===== config.mk =====
export PLATFORM = asap7
export DESIGN_NAME = resp_frame_tx_flat
export DESIGN_NICKNAME = d
export VERILOG_FILES = /design/src/rtl/resp_frame_pkg.sv /design/src/rtl/resp_frame_if.sv /design/src/rtl/resp_bit_timer.sv /design/src/rtl/resp_frame_tx.sv /design/src/flat_wrapper.sv
export SDC_FILE = /design/constraint.sdc
export NUM_CORES = 1
export LEC_CHECK = 0
export ABC_AREA = 1
export BUFFER_PORTS_ARGS = -buffer_cell BUFx2_ASAP7_75t_R
export CAP_MARGIN = 20
export CELL_PAD_IN_SITES_DETAIL_PLACEMENT = 2
export CELL_PAD_IN_SITES_GLOBAL_PLACEMENT = 2
export CORE_MARGIN = 2
export CORE_UTILIZATION = 40
export CORNER = TC
export DETAILED_ROUTE_END_ITERATION = 8
export HOLD_SLACK_MARGIN = 5.0
export PLACE_DENSITY = 0.93
export SLEW_MARGIN = 20
export SYNTH_ARGS = -nofsm -noshare
export SYNTH_HDL_FRONTEND = slang
export SYNTH_SLANG_ARGS = --single-unit

===== constraint.sdc =====
# times in ps, capacitances in fF
create_clock -name clk -period 350 [get_ports clk]
set_clock_uncertainty 15 [all_clocks]
set_input_delay 52.5 -clock clk [delete_from_list [all_inputs] [get_ports clk]]
set_output_delay 52.5 -clock clk [all_outputs]
set_load 2 [all_outputs]

===== src/rtl/resp_frame_pkg.sv =====
// rtl/resp_frame_pkg.sv - shared types, constants and parity helper for the response frame link
package resp_frame_pkg;

  typedef enum logic [2:0] {
    IDLE   = 3'd0,
    START  = 3'd1,
    DATA   = 3'd2,
    PARITY = 3'd3,
    STOP   = 3'd4
  } tx_state_e;

  localparam int DEF_DATA_W = 21;
  // start + data + parity + stop, in bit times
  localparam int FRAME_BITS = DEF_DATA_W + 3;

  // Caller zero-extends narrower words, which leaves the XOR unchanged.
  function automatic logic frame_parity(input logic [31:0] data, input logic odd);
    return (^data) ^ odd;
  endfunction

endpackage


===== src/rtl/resp_frame_if.sv =====
// rtl/resp_frame_if.sv - valid/ready word handshake between a producer and the frame transmitter
interface resp_frame_if #(
  parameter int DATA_W = 21
) ();

  logic [DATA_W-1:0] in_data;
  logic              in_valid;
  logic              in_ready;

  modport master (
    output in_data,
    output in_valid,
    input  in_ready
  );

  modport slave (
    input  in_data,
    input  in_valid,
    output in_ready
  );

endinterface


===== src/rtl/resp_bit_timer.sv =====
// rtl/resp_bit_timer.sv - clocks-per-bit counter, shared by the transmitter and the matching receiver
module resp_bit_timer #(
  parameter int DIV   = 4,
  parameter int CNT_W = $clog2(DIV)
) (
  input  logic             clk,
  input  logic             rst_n,
  input  logic             clr,
  input  logic             en,
  output logic [CNT_W-1:0] count,
  output logic             bit_end
);

  localparam logic [CNT_W-1:0] LAST_CNT = CNT_W'(DIV - 1);

  logic [CNT_W-1:0] cnt_q;
  logic [CNT_W-1:0] cnt_d;

  assign bit_end = en && (cnt_q == LAST_CNT);
  assign count   = cnt_q;

  always_comb begin
    cnt_d = cnt_q;
    if (clr) begin
      cnt_d = '0;
    end else if (en) begin
      cnt_d = bit_end ? '0 : cnt_q + 1'b1;
    end
  end

  always_ff @(posedge clk or negedge rst_n) begin
    if (!rst_n) begin
      cnt_q <= '0;
    end else begin
      cnt_q <= cnt_d;
    end
  end

endmodule


===== src/rtl/resp_frame_tx.sv =====
// rtl/resp_frame_tx.sv - serial response-frame transmitter: start, LSB-first data, parity, stop
module resp_frame_tx
  import resp_frame_pkg::*;
#(
  parameter int DATA_W     = 21,
  parameter int DIV        = 4,
  parameter int PARITY_ODD = 0
) (
  input  logic        clk,
  input  logic        rst_n,
  resp_frame_if.slave in_if,
  output logic        tx,
  output logic        busy,
  output logic        frame_done
);

  localparam int BIDX_W = (DATA_W > 1) ? $clog2(DATA_W) : 1;
  localparam int CNT_W  = $clog2(DIV);
  localparam logic [BIDX_W-1:0] LAST_IDX = BIDX_W'(DATA_W - 1);
  localparam logic [CNT_W-1:0]  DONE_CNT = CNT_W'(DIV - 2);

  tx_state_e         state_q, state_d;
  logic [DATA_W-1:0] shift_q, shift_d;
  logic [DATA_W-1:0] shift_next;
  logic [BIDX_W-1:0] idx_q, idx_d;
  logic              par_q, par_d;
  logic              tx_q, tx_d;
  logic              busy_q, busy_d;
  logic              done_q, done_d;

  logic              accept;
  logic              timer_clr;
  logic              bit_end;
  logic [CNT_W-1:0]  bit_cnt;

  assign in_if.in_ready = (state_q == IDLE);
  assign accept         = in_if.in_valid && (state_q == IDLE);
  assign shift_next     = shift_q >> 1;

  assign tx         = tx_q;
  assign busy       = busy_q;
  assign frame_done = done_q;

  resp_bit_timer #(
    .DIV   (DIV),
    .CNT_W (CNT_W)
  ) u_timer (
    .clk     (clk),
    .rst_n   (rst_n),
    .clr     (timer_clr),
    .en      (state_q != IDLE),
    .count   (bit_cnt),
    .bit_end (bit_end)
  );

  // tx_d is the line level for the state being entered, so tx_q never lags the FSM.
  always_comb begin
    state_d   = state_q;
    shift_d   = shift_q;
    idx_d     = idx_q;
    par_d     = par_q;
    tx_d      = tx_q;
    timer_clr = 1'b0;
    case (state_q)
      IDLE: begin
        tx_d = 1'b1;
        if (accept) begin
          state_d   = START;
          shift_d   = in_if.in_data;
          par_d     = frame_parity(32'(in_if.in_data), PARITY_ODD != 0);
          idx_d     = '0;
          tx_d      = 1'b0;
          timer_clr = 1'b1;
        end
      end
      START: begin
        if (bit_end) begin
          state_d = DATA;
          tx_d    = shift_q[0];
        end
      end
      DATA: begin
        if (bit_end) begin
          if (idx_q == LAST_IDX) begin
            state_d = PARITY;
            tx_d    = par_q;
          end else begin
            idx_d   = idx_q + 1'b1;
            shift_d = shift_next;
            tx_d    = shift_next[0];
          end
        end
      end
      PARITY: begin
        if (bit_end) begin
          state_d = STOP;
          tx_d    = 1'b1;
        end
      end
      STOP: begin
        tx_d = 1'b1;
        if (bit_end) begin
          state_d = IDLE;
        end
      end
      default: begin
        state_d = IDLE;
        tx_d    = 1'b1;
      end
    endcase
    busy_d = (state_d != IDLE);
    // Registered pulse lands on the timer's last count of the stop bit.
    done_d = (state_q == STOP) && (bit_cnt == DONE_CNT);
  end

  always_ff @(posedge clk or negedge rst_n) begin
    if (!rst_n) begin
      state_q <= IDLE;
      shift_q <= '0;
      idx_q   <= '0;
      par_q   <= 1'b0;
      tx_q    <= 1'b1;
      busy_q  <= 1'b0;
      done_q  <= 1'b0;
    end else begin
      state_q <= state_d;
      shift_q <= shift_d;
      idx_q   <= idx_d;
      par_q   <= par_d;
      tx_q    <= tx_d;
      busy_q  <= busy_d;
      done_q  <= done_d;
    end
  end

endmodule


===== src/flat_wrapper.sv =====
// flat-port wrapper written by rule: the top's interface ports become plain ports
module resp_frame_tx_flat import resp_frame_pkg::*;
#(
  parameter int DATA_W     = 21,
  parameter int DIV        = 4,
  parameter int PARITY_ODD = 0
)
  (clk, rst_n, tx, busy, frame_done, in_if_in_data, in_if_in_valid, in_if_in_ready);
  resp_frame_if #(.DATA_W(DATA_W)) in_if_i ();
  input  logic clk;
  input  logic rst_n;
  output logic tx;
  output logic busy;
  output logic frame_done;
  input wire logic [$bits(in_if_i.in_data)-1:0] in_if_in_data;
  input wire logic [$bits(in_if_i.in_valid)-1:0] in_if_in_valid;
  output wire logic [$bits(in_if_i.in_ready)-1:0] in_if_in_ready;
  assign in_if_i.in_data = in_if_in_data;
  assign in_if_i.in_valid = in_if_in_valid;
  assign in_if_in_ready = in_if_i.in_ready;
  resp_frame_tx #(.DATA_W(DATA_W), .DIV(DIV), .PARITY_ODD(PARITY_ODD)) u_core (.clk(clk), .rst_n(rst_n), .in_if(in_if_i), .tx(tx), .busy(busy), .frame_done(frame_done));
endmodule

# Word-level counts from Yosys, hierarchy flattened
# Index checks and enable logic that the tools add are counted.
[word_totals] ff_bits=35 inputBits=24 word_cells=60
[op_classes] add_sub_neg=2 n_eq_ne=12 mux=26 n_reduce_logical=12
[ops] cell="two-way mux 21 bit" n=3
[ops] cell="case mux 21 bit (2 select lines)" n=1
[ops] cell="XOR reduction 32 bit" n=1
[ops] cell="two-way mux 3 bit" n=6
[ops] cell="two-way mux 5 bit" n=3
[ops] cell="case mux 3 bit (5 select lines)" n=1
[ops] cell="case mux 5 bit (2 select lines)" n=1
[ops] cell="!= test 2 bit (second input constant)" n=4
[ops] cell="two-way mux 1 bit" n=7
[ops] cell="== test 3 x 2 -> 1 bit (second input constant)" n=2
[ops] cell="two-way mux 2 bit" n=3
[ops] cell="nonzero test 3 bit" n=2
[ops] cell="adder 5 x 1 -> 5 bit (second input constant)" n=1
[ops] cell="== test 5 bit (second input constant)" n=1
[ops] cell="== test 2 bit (second input constant)" n=2
[ops] cell="case mux 1 bit (4 select lines)" n=1
[ops] cell="AND reduction 4 bit" n=1
[ops] cell="nonzero test 2 bit" n=2
[ops] cell="== test 3 x 1 -> 1 bit (second input constant)" n=1
[ops] cell="== test 3 bit (second input constant)" n=1
[ops] cell="logical AND 1 bit" n=3
[ops] cell="zero test 3 bit" n=1
[ops] cell="AND reduction 3 bit" n=1
[ops] cell="adder 2 x 1 -> 2 bit (second input constant)" n=1
[ops] cell="2 further kinds" n=2

# Logic depth before layout (Yosys ltp)
# Gate-level depths: netlist of run 1.
[logic_depth] word_depth=5 mapped_depth=9

# Cells and area by module
# Synthesis of run 1 repeated with hierarchy kept, for this count alone.
[hier_totals] cells_unflattened=249 area_unflattened_um2=34.336
[modules_own_cells] module="resp_frame_tx" instances=1 cells_per_inst=235 area_each_um2=32.484 seq_area_each_um2=12.510
[modules_own_cells] module="resp_bit_timer" instances=1 cells_per_inst=14 area_each_um2=1.852 seq_area_each_um2=0.758

# Worst setup path before layout of run 1
# OpenSTA, ideal clock, no wires.
[synth_path] path_kind="register to register" start="register u_core.state_q[2]" end="register u_core.shift_q[10]" setup_ps=26.8 arrival_ps=258.5 required_time_ps=308.2 path_slack_ps=49.7 stages_incl_launch_ff=9 n_path_buf=3 synth_period_minus_slack_ps=300.3 cell_sequence="DFFASRHQNx1 -> AND3x1 -> BUFx6f -> NAND2x2 -> INVx2 -> BUFx3 -> BUFx3 -> OR3x1 -> OAI21x1"
[synth_via] elab_chain_cells=4 word_cells_on_any_way=11 cone_classes="4 x eq/ne; 1 x mux; 6 x reduce/logical"
[synth_rtl] item="from (decl)" line_no="resp_frame_tx.sv:22" rtl="tx_state_e state_q, state_d;"
[synth_rtl] item="from (signal assigned)" line_no="resp_frame_tx.sv:126" rtl="state_q <= state_d;"
[synth_rtl] item="zero test 3 bit / nonzero test 3 bit (equally long branches)" line_no="resp_frame_tx.sv:37, resp_frame_tx.sv:64, resp_frame_tx.sv:51"
[synth_rtl] item="logical AND 1 bit, on equally long branches" line_no="resp_frame_tx.sv:37, resp_bit_timer.sv:19"
[synth_rtl] item="!= test 2 x 1 -> 1 bit (no line) / != test 2 bit (equally long branches)"
[synth_rtl] item="AND reduction 4 bit (no line)"
[synth_rtl] item="to (signal assigned)" line_no="resp_frame_tx.sv:127" rtl="shift_q <= shift_d;"
[synth_rtl] item="to (decl)" line_no="resp_frame_tx.sv:23" rtl="logic [DATA_W-1:0] shift_q, shift_d;"
# Parallel ways exist; a longest one is shown, timed or not.
# A chain may end at the register's enable or synchronous reset.

# Final worst setup path of run 1
[layout_path] start="register u_core.state_q[0]" end="register u_core.idx_q[1]"
[layout_via] elab_chain_cells=4 word_cells_on_any_way=11 cone_classes="4 x eq/ne; 1 x mux; 6 x reduce/logical"
[layout_rtl] item="zero test 3 bit / nonzero test 3 bit (equally long branches)" line_no="resp_frame_tx.sv:37, resp_frame_tx.sv:64, resp_frame_tx.sv:51"
[layout_rtl] item="logical AND 1 bit, on equally long branches" line_no="resp_frame_tx.sv:37, resp_bit_timer.sv:19"
[layout_rtl] item="!= test 2 x 1 -> 1 bit (no line) / != test 2 bit (equally long branches)"
[layout_rtl] item="AND reduction 4 bit (no line)"
[layout_rtl] item="to (signal assigned)" line_no="resp_frame_tx.sv:128" rtl="idx_q <= idx_d;"
[layout_rtl] item="to (decl)" line_no="resp_frame_tx.sv:25" rtl="logic [BIDX_W-1:0] idx_q, idx_d;"
# Parallel ways exist; a longest one is shown, timed or not.

==> run summary, run 1 <==
The critical path in this run is classified as reg2reg. The flow ran to the end, and the final reports show no timing, DRC or antenna violations. In the synthesized netlist, the cells that appear most often are NOR2x1 (36), DFFASRHQNx1 (35), AO21x1 (24), OR3x1 (24), OAI21x1 (23). The logs give 0 ps for the final sum of negative setup slack and 35 for the total clock sinks.

Count of pins on the block boundary: 28. Routability-driven placement finished with a final weighted congestion of 0.515. Setup violations remaining at the end of the flow were counted as 0.

Setup slack after placement: 42.7 ps. The total setup buffers inserted after CTS was 0; the portion of the clock cycle consumed by the worst path in the final layout was 89.5%. The logs give 32 for the number of distinct library cell variants in the gate-level netlist after synthesis and 0 for the number of diodes added for antenna fixing. Synthesis produced a netlist whose cell count is 242.

The die outline area came out at 176 µm². For the worst setup path, the data arrival time is 332 ps. For the count of synthesis-stage warnings from yosys, the log shows 1. In this run the remaining antenna-violating nets after routing total 0. The run gives 717 µm as the final wirelength. Summed over all instances, the cell type with the most area after synthesis is DFFASRHQNx1.

The share of flip-flops with an asynchronous set or reset after synthesis is 100%. A synthesized cell averages 0.142 µm². The floorplan step set the die height to 13.3 µm.

The min-delay analysis places its worst path in the category in2async. The global route total overflow is 0, and the number of instances in the placed design is 365. Among all flip-flop cells after synthesis, the most frequent one is DFFASRHQNx1.

The transition time of the tightest slew-check pin was 91.2 ps. The share of final-layout standard cells stronger than drive strength 1 is 28.8%, and the total routing resource utilization after global routing is 5.07%. The average wire per standard cell was 1.91 µm.

The start point of the critical path was u_core.state_q[0]. The worst setup path is captured at a flip-flop. The first TritonRoute pass finished after 3 iterations.

The largest net degree at the start of global routing was 44; the final period demand of the worst path was 313 ps. TritonCTS built the clock tree. In this run the biggest area consumer among cell types represents 38.7% of the synthesized area. The clock-pin slew of the registers on the worst-case setup and hold paths is 38 ps, and the mean number of vias per cell is 6.03.

Global routing used 10.4% of the available M2 tracks. Along the worst path, the maximum fanout reaches 43. Global routing used 1.38% of the available M4 tracks. The longest clock path from root to sink contains 2 buffers. Most used routing layer in global routing: M3. Summed over all nets, wire length on M4 after detailed routing comes to 36 µm.

The netlist area before placement was 34.2 µm². The final-report hold violation count came out at 0. The first global-routing pass estimated 1180 µm of wire. The worst path meets setup with 36.9 ps of slack. In this run, synthesis produced a sequential element count of 35. Setup repair after global routing left no endpoint under its margin.

For the total count of max-transition violations in the final report, the log shows 0. For the static power due to leakage, the log shows 25.4 nW. In the final routing, the length of wire on M2 measures 277 µm. The starting density of the core was 41.9%; the final cell count without fillers was 375. The element type at the critical path start is a flip-flop. The detailed-route DRC error count is 0, and the post-synthesis to final-layout area growth is 15.5%.

The root buffer cell chosen for the clock tree is BUFx2. Beginning of the worst register-to-register path: u_core.state_q[0]. In this run the standard cell core region covers 81.8 µm². Across the run, the number of max-cap violations was 0. The run gives 332 as the number of nets in the layout. The port buffer count is 27. Sum of M3 wire segment lengths after detailed routing: 382 µm. The tools report the post-synthesis sequential area ratio as 38.7%. Most frequent cell after synthesis: NOR2x1. The first routing iteration left 74 violations.

In the post-synthesis netlist, the biggest area contributors are DFFASRHQNx1 (39%), NOR2x1 (9.2%), XOR2x2 (8.0%), OAI21x1 (7.8%), AO21x1 (6.1%). The power per cell area is 18000 nW/µm². The placed wire-length estimate is 553 µm, and the H-tree depth is 2. The number of clock buffers added by TritonCTS is 5.

For the largest voltage drop on the vdd net, the log shows 5.10 mV. Max-slew headroom at the worst pin: 71.5%. The floorplan has 33 rows. Based on the critical path, the design can be clocked at up to 3190 MHz.

The floorplan step set the die width to 13.3 µm. The logs give 53 ps for the source-to-sink clock delay at the later pin of the worst-skew pair and 11.3% for the M3 track demand over resource. For the worst setup path, the data required time is 369 ps. The run gives 2263 as the via count. For the number of global-route vias before repair, the log shows 2314.
worst paths after layout:
| path | end | slack (ps) | cells past startpoint |
|---|---|---|---|
| max | u_core.idx_q[1] | 37 | 6 |
| min | u_core.par_q | 5 | 2 |
| max reg2reg | u_core.idx_q[1] | 37 | 6 |
| min reg2reg | u_core.shift_q[9] | 39 | 1 |
| max in group asynchronous | u_core.shift_q[19] | 232 | 3 |
| min in group clk | u_core.par_q | 18 | 4 |
kinds of logic (layout without fill, tap and decap cells):
logic type	count (synthesis)	after routing	synth area share (%)
buffers and inverters	36	69	8.64
XOR/XNOR	21	21	9.83
flip-flops	35	35	38.7
other	1	35	0.128
AO/OA/AOI/OAI	63	63	19.4
AND/OR/NAND/NOR	86	86	23.2
power by group:
part	total [W]	switching (W)	internal, W
clock	0.0000792	0.0000420	0.0000372
combinational	0.000401	0.000222	0.000178
sequential	0.000233	0.0000449	0.000188
total	0.000712	0.000309	0.000403
worst max-delay path, stage by stage (launching register included):
cell,delay [ps]
DFFASRHQNx1,85
AND3x1,45
BUFx6f,39
INVx1,24
OR3x1,31
OR3x1,32
OAI21x1,9
final cells by class:
cell class                      instances  area (µm²)
Fill cell                             563        42.2
Multi-Input combinational cell        170        18.0
Sequential cell                        35        13.3
Timing Repair Buffer                   37        2.87
Tap cell                               66        1.92
Tie cell                               35        1.53
Inverter                               24        1.18
Clock buffer                            7       0.744
Clock inverter                          1      0.0729
metrics by stage:
step	utilization, %	power (W)	hold slack [ps]	cell area [µm²]
after floorplan	-	0.000628	10.8	35.7
after global routing	48.4	0.000743	5.70	39.6
after detailed placement	47.2	0.000639	41.6	38.6
after CTS	48.4	0.000717	6.69	39.6
after global placement	47.2	0.000629	40.3	38.6
final	48.4	0.000712	4.82	39.6
flip-flops by register name (all words and copies together), names as in the netlist:
register              count
u_core.state_q            3
u_core.u_timer.count      2
u_core.busy               1
u_core.shift_q           21
u_core.idx_q              5
u_core.par_q              1
u_core.tx                 1
u_core.frame_done         1
cells in the final DEF, fill, tap and decap left out, types with 5 or more instances in the layout:
cell / count
DFFASRHQNx1: 35
NAND2x1: 7
NOR2x1: 36
OAI21x1: 23
OR3x1: 24
INVx1: 21
XOR2x2: 17
BUFx2: 34
AO21x1: 24
BUFx3: 7
TIEHIx1: 35
AND2x2: 7
OA21x2: 5
routing by layer:
| metal | vias up | share of wire, % |
|---|---|---|
| M1 | 890 | - |
| M2 | 1274 | 39 |
| M3 | 76 | 53 |
| M4 | 23 | 5.0 |
| M5 | 0 | 2.9 |
| M6 | 0 | 0 |
| M7 | - | 0 |
timing repair:
| action | in CTS | in global routing |
|---|---|---|
| hold buffers | 2 | 0 |
| gates resized for setup | 0 | 0 |
| hold endpoints to repair | 19 | 0 |
Note: power is estimated with default switching activity, not from simulation.
==> inputs of run 2 (changes only) <==
--- a/config.mk
+++ b/config.mk
@@ -14,7 +14,7 @@
 export CORE_UTILIZATION = 40
 export CORNER = TC
 export DETAILED_ROUTE_END_ITERATION = 8
-export HOLD_SLACK_MARGIN = 5.0
+export HOLD_SLACK_MARGIN = 12.0
 export PLACE_DENSITY = 0.93
 export SLEW_MARGIN = 20
 export SYNTH_ARGS = -nofsm -noshare
==> run 2 against run 1 <==
Wire length increased by 1.3%. Hold slack improved by 14 ps. Via count increased by 0.80%. Register-to-register slack about the same. Maximum frequency increased by 0.41%. Critical path depth unchanged. Combinational power about the same. Clock power about the same. Total power about the same. Sequential power about the same. Core utilization increased by 0.27 points. Cell area increased by 0.55%. Largest cell class unchanged. Highest routed layer unchanged.
==> run summary, run 2 (same netlist as run 1, synthesis figures left out) <==
The run finished with clean final reports. Number of global-route vias before repair: 2326 (+0.52%). The post-synthesis to final-layout area growth came out at 16.2%. Most frequent standard cell in the layout excluding fill and tap cells: BUFx2. The power per cell area is 17900 nW/µm² (-0.47%). The portion of the clock cycle consumed by the worst path in the final layout is 89.1% (-0.37 points), and the largest buffer count on any clock path is 2 (unchanged).

The run gives 35 (unchanged) as the total clock sinks. The standard-cell row count was 33 (unchanged); the largest net degree at the start of global routing was 44 (unchanged). The average wire per standard cell was 1.92 µm (+0.45%); the total setup buffers inserted after CTS was 0 (unchanged). For the detailed-route DRC error count, the log shows 0 (unchanged). The worst setup path is captured at a flip-flop.

Counting flops per register, the top entry is u_core.shift_q. The via count was 2281 (+0.80%); the vertical die dimension was 13.3 µm (unchanged). The top cell types in the final layout, fill and taps aside, are BUFx2 (37), NOR2x1 (36), DFFASRHQNx1 (35), TIEHIx1 (35).

The count of instances resized after the clock tree is built was 0 (unchanged). For the global-route wire length before repair, the log shows 1190 µm (+0.68%). Count of pins on the block boundary: 28 (unchanged).

The source-to-sink clock delay at the later pin of the worst-skew pair came out at 53 ps (about the same). The timing-limited maximum frequency is 3210 MHz (+0.41%), and the number of nets in the layout is 335 (+0.90%). Hold buffer count at CTS: 5 (+3). The run gives 0 (unchanged) as the number of violations of the max-capacitance limit. The share of final-layout standard cells stronger than drive strength 1 was 29.5% (+0.68 points); the worst hold-check slack was 18.6 ps (+13.8 ps). The element type at the critical path start was a flip-flop. The data arrival time of the worst path is 331 ps (about the same), and the number of buffers inserted during clock tree synthesis is 5 (unchanged). TritonCTS built the clock tree. The total count of max-transition violations in the final report was 0 (unchanged). The worst-path maximum fanout came out at 43 (unchanged). The starting density of the core is 41.9% (unchanged), and the final sum of negative setup slack is 0 ps (unchanged). The total routing resource utilization after global routing was 5.11% (+0.035 points). Critical path class: reg2reg. The transition time of the tightest slew-check pin is 82.0 ps (-9.18 ps), and the routability congestion estimate is 0.515 (unchanged).

Max-slew headroom at the worst pin: 74.4% (+2.9 points). The global route total overflow came out at 0 (unchanged). For the number of detailed-route iterations in the first pass, the log shows 2 (-1).

The run gives 726 µm (+1.3%) as the final wirelength. The H-tree depth was 2 (unchanged). In the final layout, the registers with the most flip-flops are u_core.shift_q x21, u_core.idx_q x5, u_core.state_q x3.

The path class of the tightest hold or removal check is in2reg. The mean number of vias per cell was 6.03 (about the same); the placed wire-length estimate was 553 µm (unchanged). Number of diodes added for antenna fixing: 0 (unchanged).

The final number of setup-violating endpoints was 0 (unchanged); the final-report hold violation count was 0 (unchanged). Setup repair after global routing left no endpoint under its margin. The root buffer cell chosen for the clock tree is BUFx2. The critical path data required time is 369 ps (about the same), and the final period demand of the worst path is 312 ps (-1.29 ps).

The die outline area is 176 µm² (unchanged). The number of flip-flops in the largest register is 21 (unchanged). The logs give 68 (-8.1%) for the initial DRC count and 25.6 nW (+0.81%) for the static power due to leakage. The clock-pin slew of the registers on the worst-case setup and hold paths was 38 ps (about the same); the port buffer count was 27 (unchanged).

The largest voltage drop on the vdd net is 5.11 mV (+0.18%). The horizontal die dimension is 13.3 µm (unchanged). The tools report the number of antenna-violating nets in the routed design as 0 (unchanged).

The run gives 81.8 µm² (unchanged) as the core box area.
==> run 2: cell count changes in the layout (fill, tap and decap cells not counted) <==
cell and change:
BUFx2 +3
==> run 2: layout make-up <==
cell class / instances / area (µm²)
Inverter: 24 / 1.18
Tap cell: 66 / 1.92
Clock buffer: 7 / 0.744
Tie cell: 35 / 1.53
Timing Repair Buffer: 40 / 3.09
Multi-Input combinational cell: 170 / 18.0
Fill cell: 567 / 42.0
Clock inverter: 1 / 0.0729
Sequential cell: 35 / 13.3
==> run 2: path summary, 6_finish.rpt <==
| path | start | to | slack (ps) | cells after the start |
|---|---|---|---|---|
| min | in_if_in_valid | u_core.par_q | 19 | 4 |
| max reg2reg | u_core.state_q[0] | u_core.idx_q[1] | 38 | 6 |
| max | u_core.state_q[0] | u_core.idx_q[1] | 38 | 6 |
| min in group asynchronous | rst_n | u_core.tx | 20 | 4 |
| min reg2reg | u_core.shift_q[9] | u_core.shift_q[9] | 39 | 1 |
| max in group asynchronous | rst_n | u_core.shift_q[1] | 232 | 5 |
==> run 2: stage by stage <==
stage               util (%)  cell area, µm²  power [W]  std cells  worst slack [ps]
finish                  48.6            39.8   0.000713        378              38.2
global route            48.6            39.8   0.000743        378              25.7
CTS                     48.6            39.8   0.000718        378              34.5
detailed placement      47.2            38.6   0.000639        365              42.7
global placement        47.2            38.6   0.000629        365              46.1
floorplan                  -            35.7   0.000628        276              49.7
==> run 2: layer usage <==
layer  up-vias  global-route usage [%]  wire (µm)
M1         896                       -          -
M3          76                    11.3        385
M5           0                    1.30         21
M4          23                    1.38         36
M7           -                       0          0
M6           0                       0          0
M2        1286                    10.6        282
==> run 2: worst max-delay path: stages (launching register included) <==
cell	delay, ps
DFFASRHQNx1	85
AND3x1	45
BUFx6f	42
INVx1	23
OR3x1	31
OR3x1	32
OAI21x1	9
==> run 2: report_power, final <==
group | leakage (nW) | switching [W] | internal [W]
Sequential | 5.87 | 0.0000448 | 0.000188
Clock | 0.964 | 0.0000421 | 0.0000372
Combinational | 18.8 | 0.000223 | 0.000178
==> inputs of run 3 (changes only) <==
--- a/config.mk
+++ b/config.mk
@@ -8,15 +8,17 @@
 export ABC_AREA = 1
 export BUFFER_PORTS_ARGS = -buffer_cell BUFx2_ASAP7_75t_R
 export CAP_MARGIN = 20
-export CELL_PAD_IN_SITES_DETAIL_PLACEMENT = 2
+export CELL_PAD_IN_SITES_DETAIL_PLACEMENT = 0
 export CELL_PAD_IN_SITES_GLOBAL_PLACEMENT = 2
 export CORE_MARGIN = 2
 export CORE_UTILIZATION = 40
 export CORNER = TC
 export DETAILED_ROUTE_END_ITERATION = 8
 export HOLD_SLACK_MARGIN = 12.0
-export PLACE_DENSITY = 0.93
+export PLACE_DENSITY = 0.94
 export SLEW_MARGIN = 20
 export SYNTH_ARGS = -nofsm -noshare
 export SYNTH_HDL_FRONTEND = slang
+export SYNTH_HIERARCHICAL = 1
+export SYNTH_MINIMUM_KEEP_SIZE = 0
 export SYNTH_SLANG_ARGS = --single-unit
==> run 3 against run 2 <==
Core utilization grew 0.41 points. Non-clock buffer count shrank 2. Largest cell class unchanged. First-iteration DRC count grew 19%. Flip-flop and latch count is the same. Combinational power grew 1%.
==> run summary, run 3 <==
The run gives 8.50 ps (-34.2 ps) as the setup slack after placement. The number of filler instances in the final layout came out at 464 (-18%). For the final number of setup-violating endpoints, the log shows 0 (unchanged).

The number of flip-flops in the largest register came out at 21 (unchanged). The tools report the sum of M3 wire segment lengths after detailed routing as 280 µm (-27%). TritonCTS built the clock tree.

The run gives 40.1 µm² (+0.84%) as the final standard cell area without fillers. Number of nets in the layout: 342 (+2.1%). The most frequent cell after synthesis is NOR2x1. Clock tree synthesis selected as its root buffer the cell BUFx2.

The mean number of vias per cell was 5.80 (-3.9%). The number of instances in the synthesized netlist came out at 249 (+2.9%). The standard-cell row count was 33 (unchanged). Relative to the synthesized area, the layout overhead comes to 16.9%.

Number of buffers inserted during clock tree synthesis: 5 (unchanged). H-tree depth: 2 (unchanged). The total count of max-transition violations in the final report is 0 (unchanged). The tools report the count of synthesis-stage warnings from yosys as 34 (+33). The run gives 0 (unchanged) as the final-report hold violation count. Leaving out fill and tap cells, the most frequent cell in the layout is NOR2x1.

The detailed-routing wirelength on M2 was 241 µm (-15%); the placed wire-length estimate was 441 µm (-20%). The depth of the worst register-to-register path came out at 10 (+4). The die outline area was 176 µm² (+0.17%); the routability congestion estimate was 0.552 (+7.2%). The library cells used most frequently in the layout, excluding fill and tap cells, are NOR2x1 (45), BUFx2 (37), AO21x1 (37).

The final wirelength was 582 µm (-20%); the horizontal die dimension was 13.3 µm (about the same). Global-route wire length before repair: 977 µm (-18%). The max-slew headroom at the worst pin was 78.7% (+4.3 points); the average footprint of a synthesized cell was 0.138 µm² (-2.6%). The via count came out at 2220 (-2.7%). The worst setup path is launched from a flip-flop.

The share of Yosys cell area claimed by the top area cell type was 38.6% (-0.099 points); the vertical die dimension was 13.3 µm (about the same). The cell area after placement was 39.1 µm² (+1.4%). The power per cell area came out at 17400 nW/µm² (-3.1%).

The share of flip-flops with an asynchronous set or reset after synthesis was 100% (unchanged); the area taken by flip-flops and latches was 13.3 µm² (unchanged). The post-synthesis sequential area ratio is 38.6% (-0.099 points), and the source-to-sink clock delay at the later pin of the worst-skew pair is 51 ps (-2 ps). The run gives 81.8 µm² (unchanged) as the core box area. The tools report the total clock sinks as 35 (unchanged). Sorting the synthesized cells by area gives the leading types as DFFASRHQNx1 (39%), NOR2x1 (12%), XOR2x2 (10%), AO21x1 (9.4%), AO21x2 (3.9%).

The run gives 0 (unchanged) as the detailed-route DRC error count. The largest buffer count on any clock path is 2 (unchanged), and the timing-limited maximum frequency is 2920 MHz (-9.1%). For the data arrival time of the worst path, the log shows 363 ps (+32 ps). Cell type with the largest total area after synthesis: DFFASRHQNx1. The count of pins on the block boundary was 28 (unchanged); the largest net degree at the start of global routing was 37 (-16%). The path class of the tightest hold or removal check is in2async.

The number of register bits inferred by synthesis was 35 (unchanged). By count the netlist is led by NOR2x1 (46), AO21x1 (37), DFFASRHQNx1 (35). For this run, the leading register cell type out of synthesis is DFFASRHQNx1. The worst setup path is captured at a flip-flop. The static power due to leakage was 25.7 nW (+0.28%); the average wire per standard cell was 1.52 µm (-21%). The worst hold-check slack was 17.8 ps (-0.793 ps); the portion of the clock cycle consumed by the worst path in the final layout was 98.0% (+8.9 points).

The flow ran to the end, and the final reports show no timing, DRC or antenna violations. The critical path data required time is 370 ps (about the same), and the initial DRC count is 81 (+19%). The logs give 2150 (-7.6%) for the number of global-route vias before repair and 0 (unchanged) for the global route total overflow. Number of instances in the placed design: 371 (+1.6%).

Clock-pin slew of the registers on the worst-case setup and hold paths: 31 ps (-7 ps). The share of final-layout standard cells stronger than drive strength 1 is 32.8% (+3.3 points), and the number of antenna-violating nets in the routed design is 0 (unchanged). The port buffer count works out to 27 (unchanged). The tools report the final sum of negative setup slack as 0 ps (unchanged).

The transition time of the tightest slew-check pin was 68.1 ps (-13.8 ps). The M4 wirelength from detailed routing is 41 µm (+14%), and the worst-path maximum fanout is 36 (-16%). Ranked by flip-flop count, first place goes to u_core/shift_q. The area used by multi-input combinational logic came out at 18.6 µm² (+3.5%). The largest registers in the layout are u_core/shift_q x21, u_core/idx_q x5, u_core/state_q x3.

The critical path in this run is classified as reg2reg. The logs give 42.0% (+0.11 points) for the starting density of the core and 33 (+3.1%) for the number of distinct library cell variants in the gate-level netlist after synthesis. For the largest voltage drop on the vdd net, the log shows 3.97 mV (-22%). The tools report the worst setup slack after layout as 6.95 ps (-31.2 ps). The netlist area before placement was 34.3 µm² (+0.26%); the number of diodes added for antenna fixing was 0 (unchanged). Final cell count without fillers: 383 (+1.3%).

The number of detailed-route iterations in the first pass is 4 (+2), and the final period demand of the worst path is 343 ps (+31.2 ps). The logs give 4.12% (-0.99 points) for the total routing resource utilization after global routing and 0 (unchanged) for the number of violations of the max-capacitance limit.
[run 3: per-layer routing]
metal / vias to the layer above / GRT usage (%) / part of all wire [%]
M7: - / 0 / 0
M6: 0 / 0 / 0
M5: 2 / 1.25 / 3.1
M4: 25 / 1.83 / 7.0
M3: 78 / 8.03 / 48
M2: 1217 / 9.00 / 41
M1: 898 / - / -
[run 3: logic make-up after synthesis]
group,synth area share [%]
and+or+nand+nor,23.6
AOI/OAI and AO/OA,17.8
DFF,38.6
buffers and inverters,7.09
xor gates and xnor gates,12.6
other,0.255
[run 3: repair_timing]
action                                  4_1_cts  5_1_grt
hold buffers                                  4        0
endpoints found under the hold margin        16        0
gates resized for setup                       0        3
endpoints found under the setup margin        0       20
setup buffers                                 0        2
[run 3: area by class of cell]
class	count	share of cell area, %
well taps	66	4.80
multi-input cells	177	46.4
repair buffers	38	7.59
clock buffers	6	1.09
tie cells	35	3.82
inverters	26	3.27
flip-flops and latches	35	33.1
[run 3: report_power, final]
group / leakage (nW) / switching [W] / internal [W]
logic: 19.4 / 0.000207 / 0.000200
clock network: 0.409 / 0.0000360 / 0.0000175
registers: 5.89 / 0.0000480 / 0.000188
[run 3: worst max-delay path, stage by stage (launching register included)]
cell and delay, ps:
DFFASRHQNx1 78, NAND2x2 18, NOR2x2 15, INVx1 21, NAND2x2 22, NOR2x2 20, AO21x2 39, NAND2x2 25
INVx8 21, NOR2x1 18, AO21x1 19
[run 3: final timing paths]
kind / start / end / slack (ps)
min reg2reg: u_core/shift_q[1] / u_core/shift_q[1] / 54
min in group clk: in_if_in_data[5] / u_core/shift_q[5] / 23
min: rst_n / u_core/idx_q[4] / 18
max: u_core/state_q[1] / u_core/shift_q[2] / 7
max in group asynchronous: rst_n / u_core/tx / 259
max reg2reg: u_core/state_q[1] / u_core/shift_q[2] / 7
[run 3: through the flow]
| step | total power, W | utilization [%] |
|---|---|---|
| global route | 0.000728 | 49.1 |
| detailed placement | 0.000638 | 47.8 |
| floorplan | 0.000610 | - |
| global placement | 0.000635 | 47.8 |
| CTS | 0.000692 | 48.7 |
| finish | 0.000697 | 49.1 |
